===== config.mk =====
export PLATFORM = asap7
export DESIGN_NAME = sample_feeder
export DESIGN_NICKNAME = d
export VERILOG_FILES = /design/src/rtl/sample_feeder_pkg.sv /design/src/rtl/sample_fifo.sv /design/src/rtl/sample_feeder.sv
export SDC_FILE = /design/constraint.sdc
export NUM_CORES = 1
export LEC_CHECK = 0
export BUFFER_PORTS_ARGS = -buffer_cell BUFx2_ASAP7_75t_R
export CAP_MARGIN = 20
export CORE_MARGIN = 0.5
export CORE_UTILIZATION = 54
export CORNER = WC
export CTS_CLUSTER_DIAMETER = 15
export DETAILED_ROUTE_END_ITERATION = 16
export HOLD_SLACK_MARGIN = 12.0
export PLACE_DENSITY = 0.71
export SYNTH_ARGS = -nofsm -noshare
export SYNTH_HDL_FRONTEND = slang
export SYNTH_HIERARCHICAL = 1
export SYNTH_MINIMUM_KEEP_SIZE = 0
export SYNTH_SLANG_ARGS = --single-unit

===== constraint.sdc =====
# times in ps, capacitances in fF
create_clock -name clk -period 1008 [get_ports clk]
set_input_delay 201.6 -clock clk [delete_from_list [all_inputs] [get_ports clk]]
set_output_delay 201.6 -clock clk [all_outputs]
set_load 2 [all_outputs]

===== src/rtl/sample_feeder_pkg.sv =====
// Shared constants and types for the sample feeder.
// Holds the default sample width and divider, the lengths of the feed-start
// and feed-end pulses, and the controller state encoding.
package sample_feeder_pkg;

  localparam int INPUT_WIDTH_DEF = 16;
  localparam int CLK_DIV_DEF     = 8;
  localparam int RESET_CYCLES    = 4;
  localparam int COMPLETE_CYCLES = 4;

  typedef enum logic [1:0] {
    ST_IDLE     = 2'd0,
    ST_RESET    = 2'd1,
    ST_FEED     = 2'd2,
    ST_COMPLETE = 2'd3
  } state_e;

endpackage


===== src/rtl/sample_fifo.sv =====
// Synchronous single-clock FIFO buffering host samples for the feeder.
// Ports:
//   clk, reset_n      : clock, synchronous active-low reset
//   wr_en, wr_data    : write strobe and word (ignored when full)
//   rd_en, rd_data    : pop strobe and head word (rd_data valid when !empty)
//   full, empty       : occupancy flags
//   level             : number of stored words, 0..DEPTH
module sample_fifo #(
  parameter int WIDTH = 16,
  parameter int DEPTH = 16,
  localparam int AW   = $clog2(DEPTH)
) (
  input  logic             clk,
  input  logic             reset_n,
  input  logic             wr_en,
  input  logic [WIDTH-1:0] wr_data,
  input  logic             rd_en,
  output logic [WIDTH-1:0] rd_data,
  output logic             full,
  output logic             empty,
  output logic [AW:0]      level
);

  localparam logic [AW:0] FULL_LVL = (AW+1)'(DEPTH);

  logic [WIDTH-1:0] mem_q [DEPTH];
  logic [AW-1:0]    wr_ptr_q, wr_ptr_d;
  logic [AW-1:0]    rd_ptr_q, rd_ptr_d;
  logic [AW:0]      count_q, count_d;
  logic             wr_ok, rd_ok;

  assign full    = (count_q == FULL_LVL);
  assign empty   = (count_q == '0);
  assign level   = count_q;
  assign rd_data = mem_q[rd_ptr_q];

  // A word written into an empty FIFO only becomes visible next cycle,
  // because empty is derived from the registered count.
  assign wr_ok = wr_en && !full;
  assign rd_ok = rd_en && !empty;

  always_comb begin
    wr_ptr_d = wr_ptr_q;
    rd_ptr_d = rd_ptr_q;
    count_d  = count_q;
    if (wr_ok) wr_ptr_d = wr_ptr_q + AW'(1);
    if (rd_ok) rd_ptr_d = rd_ptr_q + AW'(1);
    if (wr_ok && !rd_ok) count_d = count_q + (AW+1)'(1);
    else if (rd_ok && !wr_ok) count_d = count_q - (AW+1)'(1);
  end

  always_ff @(posedge clk) begin
    if (!reset_n) begin
      wr_ptr_q <= '0;
      rd_ptr_q <= '0;
      count_q  <= '0;
    end else begin
      wr_ptr_q <= wr_ptr_d;
      rd_ptr_q <= rd_ptr_d;
      count_q  <= count_d;
    end
  end

  // Storage carries no reset; occupancy alone decides what is valid.
  always_ff @(posedge clk) begin
    if (reset_n && wr_ok) mem_q[wr_ptr_q] <= wr_data;
  end

endmodule


===== src/rtl/sample_feeder.sv =====
// Sample feeder: buffers host samples and replays a fixed-length feed to a
// channel at one sample per CLK_DIV clocks, with a divided sample clock.
// Ports:
//   clk, reset_n        : clock, synchronous active-low reset
//   start, feed_len     : begin a feed of feed_len samples (accepted in IDLE)
//   wr_en, wr_data      : host sample writes into the FIFO
//   wr_full, fill_level : FIFO status
//   clk_sample          : divided sample clock, rises mid-slot
//   sample_valid, data  : current sample and whether it is real
//   feed_reset          : pulse at start of a feed
//   feed_complete       : pulse at end of a feed
//   busy                : controller not idle
//   underrun            : sticky, a sample slot found the FIFO empty
module sample_feeder
  import sample_feeder_pkg::*;
#(
  parameter int INPUT_WIDTH = INPUT_WIDTH_DEF,
  parameter int DEPTH       = 16,
  parameter int CLK_DIV     = CLK_DIV_DEF,
  parameter int LEN_WIDTH   = 20,
  localparam int LW         = $clog2(DEPTH) + 1
) (
  input  logic                   clk,
  input  logic                   reset_n,
  input  logic                   start,
  input  logic [LEN_WIDTH-1:0]   feed_len,
  input  logic                   wr_en,
  input  logic [INPUT_WIDTH-1:0] wr_data,
  output logic                   wr_full,
  output logic [LW-1:0]          fill_level,
  output logic                   clk_sample,
  output logic                   sample_valid,
  output logic [INPUT_WIDTH-1:0] data,
  output logic                   feed_reset,
  output logic                   feed_complete,
  output logic                   busy,
  output logic                   underrun
);

  localparam int DIV_W = $clog2(CLK_DIV);
  localparam int PH_W  = 3;
  localparam logic [DIV_W-1:0] DIV_LAST = DIV_W'(CLK_DIV - 1);
  localparam logic [DIV_W-1:0] DIV_HALF = DIV_W'(CLK_DIV / 2);
  localparam logic [PH_W-1:0]  RST_LAST = PH_W'(RESET_CYCLES - 1);
  localparam logic [PH_W-1:0]  CMP_LAST = PH_W'(COMPLETE_CYCLES - 1);

  state_e                 state_q, state_d;
  logic [PH_W-1:0]        phase_q, phase_d;
  logic [DIV_W-1:0]       div_q, div_d;
  logic [LEN_WIDTH-1:0]   len_q, len_d;
  logic [LEN_WIDTH-1:0]   cnt_q, cnt_d;
  logic                   clk_sample_q, clk_sample_d;
  logic                   sample_valid_q, sample_valid_d;
  logic [INPUT_WIDTH-1:0] data_q, data_d;
  logic                   feed_reset_q, feed_reset_d;
  logic                   feed_complete_q, feed_complete_d;
  logic                   busy_q, busy_d;
  logic                   underrun_q, underrun_d;

  logic                   slot;
  logic                   pop;
  logic                   fifo_empty;
  logic [INPUT_WIDTH-1:0] fifo_rd_data;

  sample_fifo #(
    .WIDTH(INPUT_WIDTH),
    .DEPTH(DEPTH)
  ) u_fifo (
    .clk    (clk),
    .reset_n(reset_n),
    .wr_en  (wr_en),
    .wr_data(wr_data),
    .rd_en  (pop),
    .rd_data(fifo_rd_data),
    .full   (wr_full),
    .empty  (fifo_empty),
    .level  (fill_level)
  );

  // Outputs are computed from the next divider value so that each output
  // register lines up with div_q: data changes as div_q enters 0 and
  // clk_sample is high while div_q is in the upper half of the period.
  always_comb begin
    state_d         = state_q;
    phase_d         = phase_q;
    div_d           = div_q;
    len_d           = len_q;
    cnt_d           = cnt_q;
    clk_sample_d    = 1'b0;
    sample_valid_d  = sample_valid_q;
    data_d          = data_q;
    feed_reset_d    = 1'b0;
    feed_complete_d = 1'b0;
    underrun_d      = underrun_q;
    slot            = 1'b0;
    pop             = 1'b0;

    case (state_q)
      ST_IDLE: begin
        if (start) begin
          state_d        = ST_RESET;
          phase_d        = '0;
          len_d          = feed_len;
          cnt_d          = '0;
          underrun_d     = 1'b0;
          sample_valid_d = 1'b0;
          feed_reset_d   = 1'b1;
        end
      end
      ST_RESET: begin
        feed_reset_d = 1'b1;
        phase_d      = phase_q + PH_W'(1);
        if (phase_q == RST_LAST) begin
          feed_reset_d = 1'b0;
          phase_d      = '0;
          div_d        = '0;
          if (len_q == '0) begin
            state_d         = ST_COMPLETE;
            feed_complete_d = 1'b1;
          end else begin
            state_d = ST_FEED;
            slot    = 1'b1;
          end
        end
      end
      ST_FEED: begin
        if (div_q == DIV_LAST) begin
          div_d = '0;
          if (cnt_q == len_q) begin
            state_d         = ST_COMPLETE;
            phase_d         = '0;
            sample_valid_d  = 1'b0;
            feed_complete_d = 1'b1;
          end else begin
            slot = 1'b1;
          end
        end else begin
          div_d        = div_q + DIV_W'(1);
          clk_sample_d = (div_d >= DIV_HALF);
        end
      end
      ST_COMPLETE: begin
        feed_complete_d = 1'b1;
        phase_d         = phase_q + PH_W'(1);
        if (phase_q == CMP_LAST) begin
          feed_complete_d = 1'b0;
          phase_d         = '0;
          state_d         = ST_IDLE;
        end
      end
      default: state_d = ST_IDLE;
    endcase

    // Start of a sample slot: take the FIFO head, or flag an underrun and
    // hold the previous data.
    if (slot) begin
      if (!fifo_empty) begin
        pop            = 1'b1;
        data_d         = fifo_rd_data;
        sample_valid_d = 1'b1;
        cnt_d          = cnt_q + LEN_WIDTH'(1);
      end else begin
        sample_valid_d = 1'b0;
        underrun_d     = 1'b1;
      end
    end

    busy_d = (state_d != ST_IDLE);
  end

  always_ff @(posedge clk) begin
    if (!reset_n) begin
      state_q         <= ST_IDLE;
      phase_q         <= '0;
      div_q           <= '0;
      len_q           <= '0;
      cnt_q           <= '0;
      clk_sample_q    <= 1'b0;
      sample_valid_q  <= 1'b0;
      data_q          <= '0;
      feed_reset_q    <= 1'b0;
      feed_complete_q <= 1'b0;
      busy_q          <= 1'b0;
      underrun_q      <= 1'b0;
    end else begin
      state_q         <= state_d;
      phase_q         <= phase_d;
      div_q           <= div_d;
      len_q           <= len_d;
      cnt_q           <= cnt_d;
      clk_sample_q    <= clk_sample_d;
      sample_valid_q  <= sample_valid_d;
      data_q          <= data_d;
      feed_reset_q    <= feed_reset_d;
      feed_complete_q <= feed_complete_d;
      busy_q          <= busy_d;
      underrun_q      <= underrun_d;
    end
  end

  assign clk_sample    = clk_sample_q;
  assign sample_valid  = sample_valid_q;
  assign data          = data_q;
  assign feed_reset    = feed_reset_q;
  assign feed_complete = feed_complete_q;
  assign busy          = busy_q;
  assign underrun      = underrun_q;

endmodule


==> flow_summary.toml, run 1 <==
[timing]
setup_viol = 0
final-max-slew-violation-count = 0
fin_crit_ps = 761
hold_violations = 0
max-slew-margin-rel = 0.156
fin_skew_ps = 13.2
finalCritPeriodShare = 0.755
setup_tns_ps = 0
tightest_slew_ps = 270
fmax_mhz = 1310
setup_slack_ps = 247
rsz0062_at_grt = "no"

[critical_path]
cp_data_required_time_ps = 1136
r2r_slack_ps = 247
startpoint_type = "register"
reg2reg_depth = 14
rr_startpoint = "u_fifo/level[2]"
crit_fanout = 7
rr_endpoint = "u_fifo/level[3]"
critical_path_class = "register to register"
end_kind = "register"
critPathArrivalTime_ps = 889

[synth]
ys_seq_area_frac = 0.422
ys_ff_latch = 343
async_flop_share = 0
ys.flop_type = "DFFHQNx1"
syn_nets = 1929
synth.avg_cell_area_um2 = 0.126
synth_cell_types = 43
yosysWarnings = 33
synth_area_um2 = 237
netlist_instances = 1888

[clock_tree]
cts_hold_buf = 0
clockRootBuffer = "BUFx4"
cts_setup_buffers = 0
cts.sinks = 343
path_clk_slew_ps = 22
cts-resized-gates = 0
cts_tree = "built"
htreeDepth = 2
clock_path_buffers = 3
cts-buffers-inserted = 43
clkLatencyLatePin_ps = 151

[floorplan]
core_area_um2 = 434
start_util = 0.546
die_h_um = 22.0
dieArea_um2 = 482
dieWidth_um = 22.0
io_pins = 68
num_rows = 77

[routing]
wl_per_cell_um = 2.24
drc = 0
ant_nets = 0
dr.pass1.iters = 4
num_vias = 15380
wl_um = 4540
via_per_inst = 7.60
drtIter0Drc = 420

[final_layout]
nets = 1878
diodes = 0
layout_common_cells = "DFFHQNx1, AO21x1, NAND2x1"
area_growth_pct = 3.28
postLayoutCellArea_um2 = 245
final_common_cell = "DFFHQNx1"
drive_above_1_share = 0.263

[place]
dp_slack_ps = 251
gp_congestion = 0.557
portBuffers = 67
placed_area_um2 = 234
dpl.hpwl_um = 2870

[hold_path]
holdCritStartpoint = "u_fifo/rd_ptr_q[0]"
hold_class = "register to register"
holdPathStages = 2

[pwr]
p_leak_uw = 3.02
power.density_nw_per_um2 = 3070
ir_drop_mv = 1.34

[status]
status = "finished clean"

[global_routing]
grt_pass1_vias = 13691
grt_use_m2 = 0.274
grt_max_degree = 73
m3_usage = 0.228
grt.overflow.total = 0
grt_usage = 0.113
grt_first_pass_wirelength_um = 7010
busiest_layer = "M2"
globalRoutem4Util = 0.0256

[run]
drv_cap = 0
where the power goes:
| group | internal [µW] | switching (µW) |
|---|---|---|
| registers | 363 | 21.5 |
| clock network | 152 | 112 |
| logic | 58.7 | 40.3 |
| total | 574 | 174 |
how the worst max path moves through the flow:
stage | from | end | slack [ps]
2_1_floorplan | u_fifo/level[2] | u_fifo/level[3] | 280
3_3_place_gp | u_fifo/level[2] | u_fifo/level[3] | 265
3_5_place_dp | u_fifo/level[2] | u_fifo/level[3] | 251
4_1_cts | u_fifo/level[2] | u_fifo/level[3] | 253
5_1_grt | u_fifo/level[2] | u_fifo/level[3] | 222
6_report | u_fifo/level[2] | u_fifo/level[3] | 247
registers in the layout (all words and copies together), names as in the netlist, 2 cells and up, named ones only:
signal           flops
u_fifo/mem_q       256
div_q                3
state_q              2
len_q               20
u_fifo/rd_ptr_q      4
phase_q              3
data                16
u_fifo/level         5
cnt_q               20
u_fifo/wr_ptr_q      4
critical path, stage by stage, from the launching register on:
cell      delay [ps]
DFFHQNx1         112
AND5x1           106
INVx1             31
AND4x1            32
OA31x2            47
NOR3x1            31
INVx2             36
INVx1             52
OAI21x1           25
NOR2x1            37
MAJx2             48
FAx1              36
OA211x2           78
OR3x1             49
AOI21x1           18
metrics by stage:
step	hold slack [ps]	std cells	util	total power, µW
2_1_floorplan	95.5	1888	-	484
3_3_place_gp	97.4	1946	0.539	496
3_5_place_dp	97.1	1946	0.539	496
4_1_cts	92.4	2024	0.564	753
5_1_grt	83.8	2024	0.564	772
6_report	96.3	2024	0.564	751
metal layers:
metal	part of all wire	wire [µm]
M3	0.49	2210
M7	0	0
M6	0	0
M2	0.41	1880
M4	0.079	359
M5	0.021	94
cell families (layout without fill, tap and decap cells):
kind of cell | after synthesis | in the layout | synth area share
XOR/XNOR | 26 | 26 | 0.0176
adder cells (fa/ha/maj) | 2 | 2 | 0.00141
AO/OA/AOI/OAI | 512 | 512 | 0.224
AND/OR/NAND/NOR | 620 | 620 | 0.237
flip-flops | 343 | 343 | 0.422
buffers and inverters | 385 | 367 | 0.0977
synth_stat cells (6+ instances only):
master      n  area share
AO21x1    230       0.085
OR3x1      34       0.013
XOR2x2     15       0.010
NOR2x1    216       0.080
OA211x2   170       0.084
AND5x1      9      0.0044
OR2x2       9      0.0033
BUFx2     147       0.045
NAND2x1   227       0.084
BUFx6f      6      0.0037
AND2x2     19      0.0070
XNOR2x2    11      0.0074
OA33x2     16      0.0098
AO22x1     13      0.0072
AND4x1     17      0.0073
AND3x1     45       0.017
INVx1     199       0.037
BUFx3      30       0.011
DFFHQNx1  343        0.42
OR4x1      25       0.011
OA21x2     63       0.027
final cells by class:
cell class	count	area, µm²
Clock buffer	77	10.8
Fill cell	2271	190
Timing Repair Buffer	88	6.66
Inverter	201	8.84
Sequential cell	343	100
Clock inverter	1	0.0729
Multi-Input combinational cell	1160	114
Tap cell	154	4.49
(Power assumes the default switching activity.)
==> run 2, diff against run 1 <==
--- a/config.mk
+++ b/config.mk
@@ -13,7 +13,7 @@
 export CTS_CLUSTER_DIAMETER = 15
 export DETAILED_ROUTE_END_ITERATION = 16
 export HOLD_SLACK_MARGIN = 12.0
-export PLACE_DENSITY = 0.71
+export PLACE_DENSITY = 0.74
 export SYNTH_ARGS = -nofsm -noshare
 export SYNTH_HDL_FRONTEND = slang
 export SYNTH_HIERARCHICAL = 1
==> constraint.sdc (replaced) <==
# times in ps, capacitances in fF
create_clock -name clk -period 680 [get_ports clk]
set_input_delay 136 -clock clk [delete_from_list [all_inputs] [get_ports clk]]
set_output_delay 136 -clock clk [all_outputs]
set_load 2 [all_outputs]
==> flow_summary.toml, run 2 (synthesis gave the netlist of run 1 again) <==
[status]
status = "finished clean"

[final_layout]
stdcell_count = 2052
area_growth_pct = 4.66
diodes = 0
final_common_cell = "DFFHQNx1"
nets = 1906
largest_reg_flops = 256
top_regs = "u_fifo/mem_q (256), cnt_q (20), len_q (20)"
drive_above_1_share = 0.274
top_register = "u_fifo/mem_q"
layout_common_cells = "DFFHQNx1, AO21x1, NAND2x1"
num-fill-cells = 2226

[routing]
via_per_inst = 7.59
drc = 0
drtIter0Drc = 437
ant_nets = 0
wl_per_cell_um = 2.27
dr.pass1.iters = 4
wl_um = 4670
num_vias = 15577

[clock_tree]
clkLatencyLatePin_ps = 152
cts.sinks = 343
cts-buffers-inserted = 44
clockRootBuffer = "BUFx4"
clock_path_buffers = 3
cts_tree = "built"
path_clk_slew_ps = 23
htreeDepth = 2
cts-resized-gates = 0

[timing]
tightest_slew_ps = 288
fin_crit_ps = 656
fin_skew_ps = 14.3
rsz0062_at_grt = "no"
setup_tns_ps = 0
fmax_mhz = 1520
final-max-slew-violation-count = 0
setup_viol = 0
max-slew-margin-rel = 0.0994
hold_violations = 0
finalCritPeriodShare = 0.965

[place]
gp_congestion = 0.562
dpl.hpwl_um = 2900
dp_cells = 1969
portBuffers = 67

[global_routing]
grt_use_m2 = 0.284
grt_pass1_vias = 13882
m3_usage = 0.231
grt_usage = 0.116
grt_first_pass_wirelength_um = 7190
grt.overflow.total = 0
busiest_layer = "M2"
globalRoutem4Util = 0.0242
grt_max_degree = 105

[critical_path]
worst_path_largest_cell_delay_ps = 99
critPathBufInv = 2
path_cells = "XOR2x2 -> OR4x1 -> OA31x2 -> NOR3x1 -> INVx3 -> INVx3 -> OAI21x1 -> NOR2x1 -> MAJx2 -> FAx1 -> OA211x2 -> OR3x1 -> AOI21x1"
crit_slowest_cell = "DFFHQNx1"
cp.depth = 13
critical_path_class = "register to register"
critical_path.most_common_cell = "INVx3"
cp_data_required_time_ps = 801
critical-path-top-delay-family = "simple AND/OR/NAND/NOR gates"
crit_fanout = 7
critPathArrivalTime_ps = 777
reg2reg_depth = 13
end_kind = "register"
startpoint_type = "register"

[run]
drv_cap = 0

[floorplan]
dieArea_um2 = 482
num_rows = 77
start_util = 0.546
io_pins = 68
die_h_um = 22.0
core_area_um2 = 434
dieWidth_um = 22.0

[pwr]
power.density_nw_per_um2 = 4560
p_int_uw = 871
swShare = 0.229
p_total_uw = 1130
p_clk_frac = 0.363
p_switching_uw = 259
p_leak_uw = 3.10
power_frac_comb = 0.133
ir_drop_mv = 2.12
pwr-share-seq = 0.504

[hold_path]
hold_class = "input pin to register"
holdPathStages = 2
## run 2: worst paths after layout
| kind | startpoint | end | slack (ps) |
|---|---|---|---|
| max reg2reg | cnt_q[13] | u_fifo/level[3] | 24 |
| max | cnt_q[13] | u_fifo/level[3] | 24 |
| min reg2reg | u_fifo/mem_q[2][10] | u_fifo/mem_q[2][10] | 97 |
| min | feed_len[11] | len_q[11] | 35 |
## run 2: metrics by stage
step                utilization  area, µm²  hold WS (ps)  setup slack [ps]
finish                    0.571        248          35.1              23.5
global route              0.571        248          20.2             0.162
global placement          0.544        236          97.1              40.1
detailed placement        0.544        236          97.0              33.9
floorplan                     -        237          95.5              1.36
CTS                       0.570        248          29.9              24.9
## run 2: final cells by class
class / count / area, µm² / share of cell area
clock buffers: 78 / 11.5 / 0.0462
repair buffers: 115 / 9.03 / 0.0364
well taps: 154 / 4.49 / 0.0181
flip-flops and latches: 343 / 100 / 0.403
clock inverters: 1 / 0.117 / 0.000470
inverters: 201 / 8.86 / 0.0357
multi-input cells: 1160 / 114 / 0.460
## run 2: repair_timing
action                     4_1_cts  5_1_grt
setup endpoints to repair        0        1
hold buffers                     0        0
setup buffers                    0        4
## run 2: metal layers
| layer | routed length [µm] | vias to the layer above |
|---|---|---|
| M7 | 0 | - |
| M6 | 0 | 0 |
| M5 | 128 | 0 |
| M4 | 434 | 114 |
| M3 | 2230 | 792 |
| M2 | 1880 | 8432 |
| M1 | - | 6239 |
## run 2: worst reg2reg max path: cells and delay by family (launching register included)
family | cells | stage delay, ps
AOI/OAI and AO/OA | 4 | 157
xor gates and xnor gates | 1 | 54
adders and majority gates | 2 | 80
buffers and inverters | 2 | 45
DFF | 1 | 99
and+or+nand+nor | 4 | 190
## run 2: power by group through the flow
stage / Clock, µW / Sequential, µW / Combinational [µW]
after floorplan: 0 / 583 / 133
after global placement: 0 / 585 / 148
after detailed placement: 0 / 586 / 149
after CTS: 415 / 570 / 150
after global routing: 431 / 573 / 159
final: 412 / 570 / 151
==> run 3, diff against run 2 <==
--- a/config.mk
+++ b/config.mk
@@ -5,15 +5,17 @@
 export SDC_FILE = /design/constraint.sdc
 export NUM_CORES = 1
 export LEC_CHECK = 0
-export BUFFER_PORTS_ARGS = -buffer_cell BUFx2_ASAP7_75t_R
+export BUFFER_PORTS_ARGS = -buffer_cell BUFx3_ASAP7_75t_R
 export CAP_MARGIN = 20
+export CELL_PAD_IN_SITES_DETAIL_PLACEMENT = 2
+export CELL_PAD_IN_SITES_GLOBAL_PLACEMENT = 2
 export CORE_MARGIN = 0.5
-export CORE_UTILIZATION = 54
+export CORE_UTILIZATION = 37
 export CORNER = WC
 export CTS_CLUSTER_DIAMETER = 15
 export DETAILED_ROUTE_END_ITERATION = 16
 export HOLD_SLACK_MARGIN = 12.0
-export PLACE_DENSITY = 0.74
+export PLACE_DENSITY = 0.75
 export SYNTH_ARGS = -nofsm -noshare
 export SYNTH_HDL_FRONTEND = slang
 export SYNTH_HIERARCHICAL = 1
==> flow_summary.toml, run 3 (synthesis gave the netlist of run 1 again) <==
[status]
status = "finished clean"

[pwr]
ir_drop_mv = 2.38
p_total_uw = 1100
p_leak_uw = 3.14
power.density_nw_per_um2 = 4420

[critical_path]
worst_path_largest_cell_delay_ps = 101
crit_fanout = 7
r2r_slack_ps = 20
rr_endpoint = "u_fifo/level[3]"
rr_startpoint = "cnt_q[17]"
cp_data_required_time_ps = 789
critPathArrivalTime_ps = 769
path_cells = "XNOR2x2 -> AND4x1 -> AOI211x1 -> NOR3x1 -> INVx3 -> INVx3 -> OAI21x1 -> NOR2x1 -> MAJx2 -> FAx1 -> OA211x2 -> OR3x1 -> AOI21x1"
critical_path_class = "register to register"
crit_slowest_cell = "DFFHQNx1"
reg2reg_depth = 13
critical_path.most_common_cell = "INVx3"
critPathBufInv = 2
critical-path-top-delay-family = "simple AND/OR/NAND/NOR gates"
end_kind = "register"
startpoint_type = "register"

[timing]
hold_violations = 0
finalCritPeriodShare = 0.970
fin_crit_ps = 660
fin_skew_ps = 14.8
final-max-slew-violation-count = 0
fmax_mhz = 1520
max-slew-margin-rel = 0.319
rsz0062_at_grt = "no"
setup_slack_ps = 20.1
setup_tns_ps = 0
setup_viol = 0
tightest_slew_ps = 218

[routing]
ant_nets = 0
drc = 0
wl_per_cell_um = 2.61
via_per_inst = 7.51
drtIter0Drc = 397
wl_um = 5480
dr.pass1.iters = 4
num_vias = 15757

[place]
portBuffers = 67
gp_congestion = 0.543
placed_area_um2 = 240
dpl.hpwl_um = 3600
dp_slack_ps = 20.8

[clock_tree]
cts.sinks = 343
cts_tree = "built"
htreeDepth = 1
cts-buffers-inserted = 22
clockRootBuffer = "BUFx8"
cts_setup_buffers = 0
path_clk_slew_ps = 23
cts-resized-gates = 0
cts_hold_buf = 0
clock_path_buffers = 3
clkLatencyLatePin_ps = 135

[hold_path]
holdPathStages = 2
holdCritStartpoint = "feed_len[11]"
holdPathEnd = "len_q[11]"
hold_class = "input pin to register"

[floorplan]
core_area_um2 = 635
dieWidth_um = 26.3
io_pins = 68
dieArea_um2 = 692
start_util = 0.374
num_rows = 93
die_h_um = 26.3

[final_layout]
final_common_cell = "DFFHQNx1"
layout_common_cells = "DFFHQNx1, AO21x1, NAND2x1"
drive_above_1_share = 0.261
postLayoutCellArea_um2 = 250
area_growth_pct = 5.36
top_register = "u_fifo/mem_q"
final_util = 0.394
nets = 1890
largest_reg_flops = 256
top_regs = "u_fifo/mem_q (256), cnt_q (20), len_q (20)"
diodes = 0

[global_routing]
grt.overflow.total = 0
grt_max_degree = 69
grt_usage = 0.0943
grt_pass1_vias = 15437
grt_first_pass_wirelength_um = 8420

[run]
drv_cap = 0
## run 3: stage by stage
stage	instances	hold WS, ps
2_1_floorplan	1888	95.5
3_3_place_gp	2057	97.4
3_5_place_dp	2057	97.6
4_1_cts	2096	43.4
5_1_grt	2097	40.6
6_report	2097	49.5
## run 3: worst max-delay path by stage
stage | startpoint | endpoint | slack, ps | cells past startpoint
CTS | cnt_q[17] | u_fifo/level[3] | 16 | 13
finish | cnt_q[17] | u_fifo/level[3] | 20 | 13
floorplan | u_fifo/level[2] | u_fifo/level[3] | 1 | 15
global placement | cnt_q[17] | u_fifo/level[3] | 31 | 13
global route | cnt_q[17] | u_fifo/level[3] | 0.9 | 13
detailed placement | cnt_q[17] | u_fifo/level[3] | 21 | 13
## run 3: area by class of cell
type | count | area [µm²]
sequential | 343 | 100
fill | 3698 | 385
tap | 233 | 6.79
timing repair buffer | 121 | 10.5
multi-input combinational | 1160 | 114
clock inverter | 5 | 1.02
inverter | 201 | 8.86
clock buffer | 34 | 8.47
## run 3: routing by layer
layer | wire length [µm] | vias up | GRT usage | share of wire
M4 | 230 | 67 | 0.0134 | 0.042
M7 | 0 | - | 0 | 0
M3 | 2820 | 407 | 0.207 | 0.51
M2 | 2350 | 9094 | 0.222 | 0.43
M5 | 84 | 0 | 0.0114 | 0.015
M1 | - | 6189 | - | -
M6 | 0 | 0 | 0 | 0
## run 3: power by group
group	internal (µW)	leakage (µW)	total [µW]	switching (µW)
logic	89.7	1.88	155	63.6
clock network	207	0.190	378	171
registers	539	1.07	571	31.2
total	835	3.14	1100	266
## run 3: worst register-to-register path: stages, from the launching register on
cell and delay, ps:
DFFHQNx1 101, XNOR2x2 53, AND4x1 64, AOI211x1 53, NOR3x1 47, INVx3 23, INVx3 23, OAI21x1 19
NOR2x1 32, MAJx2 46, FAx1 34, OA211x2 72, OR3x1 50, AOI21x1 19
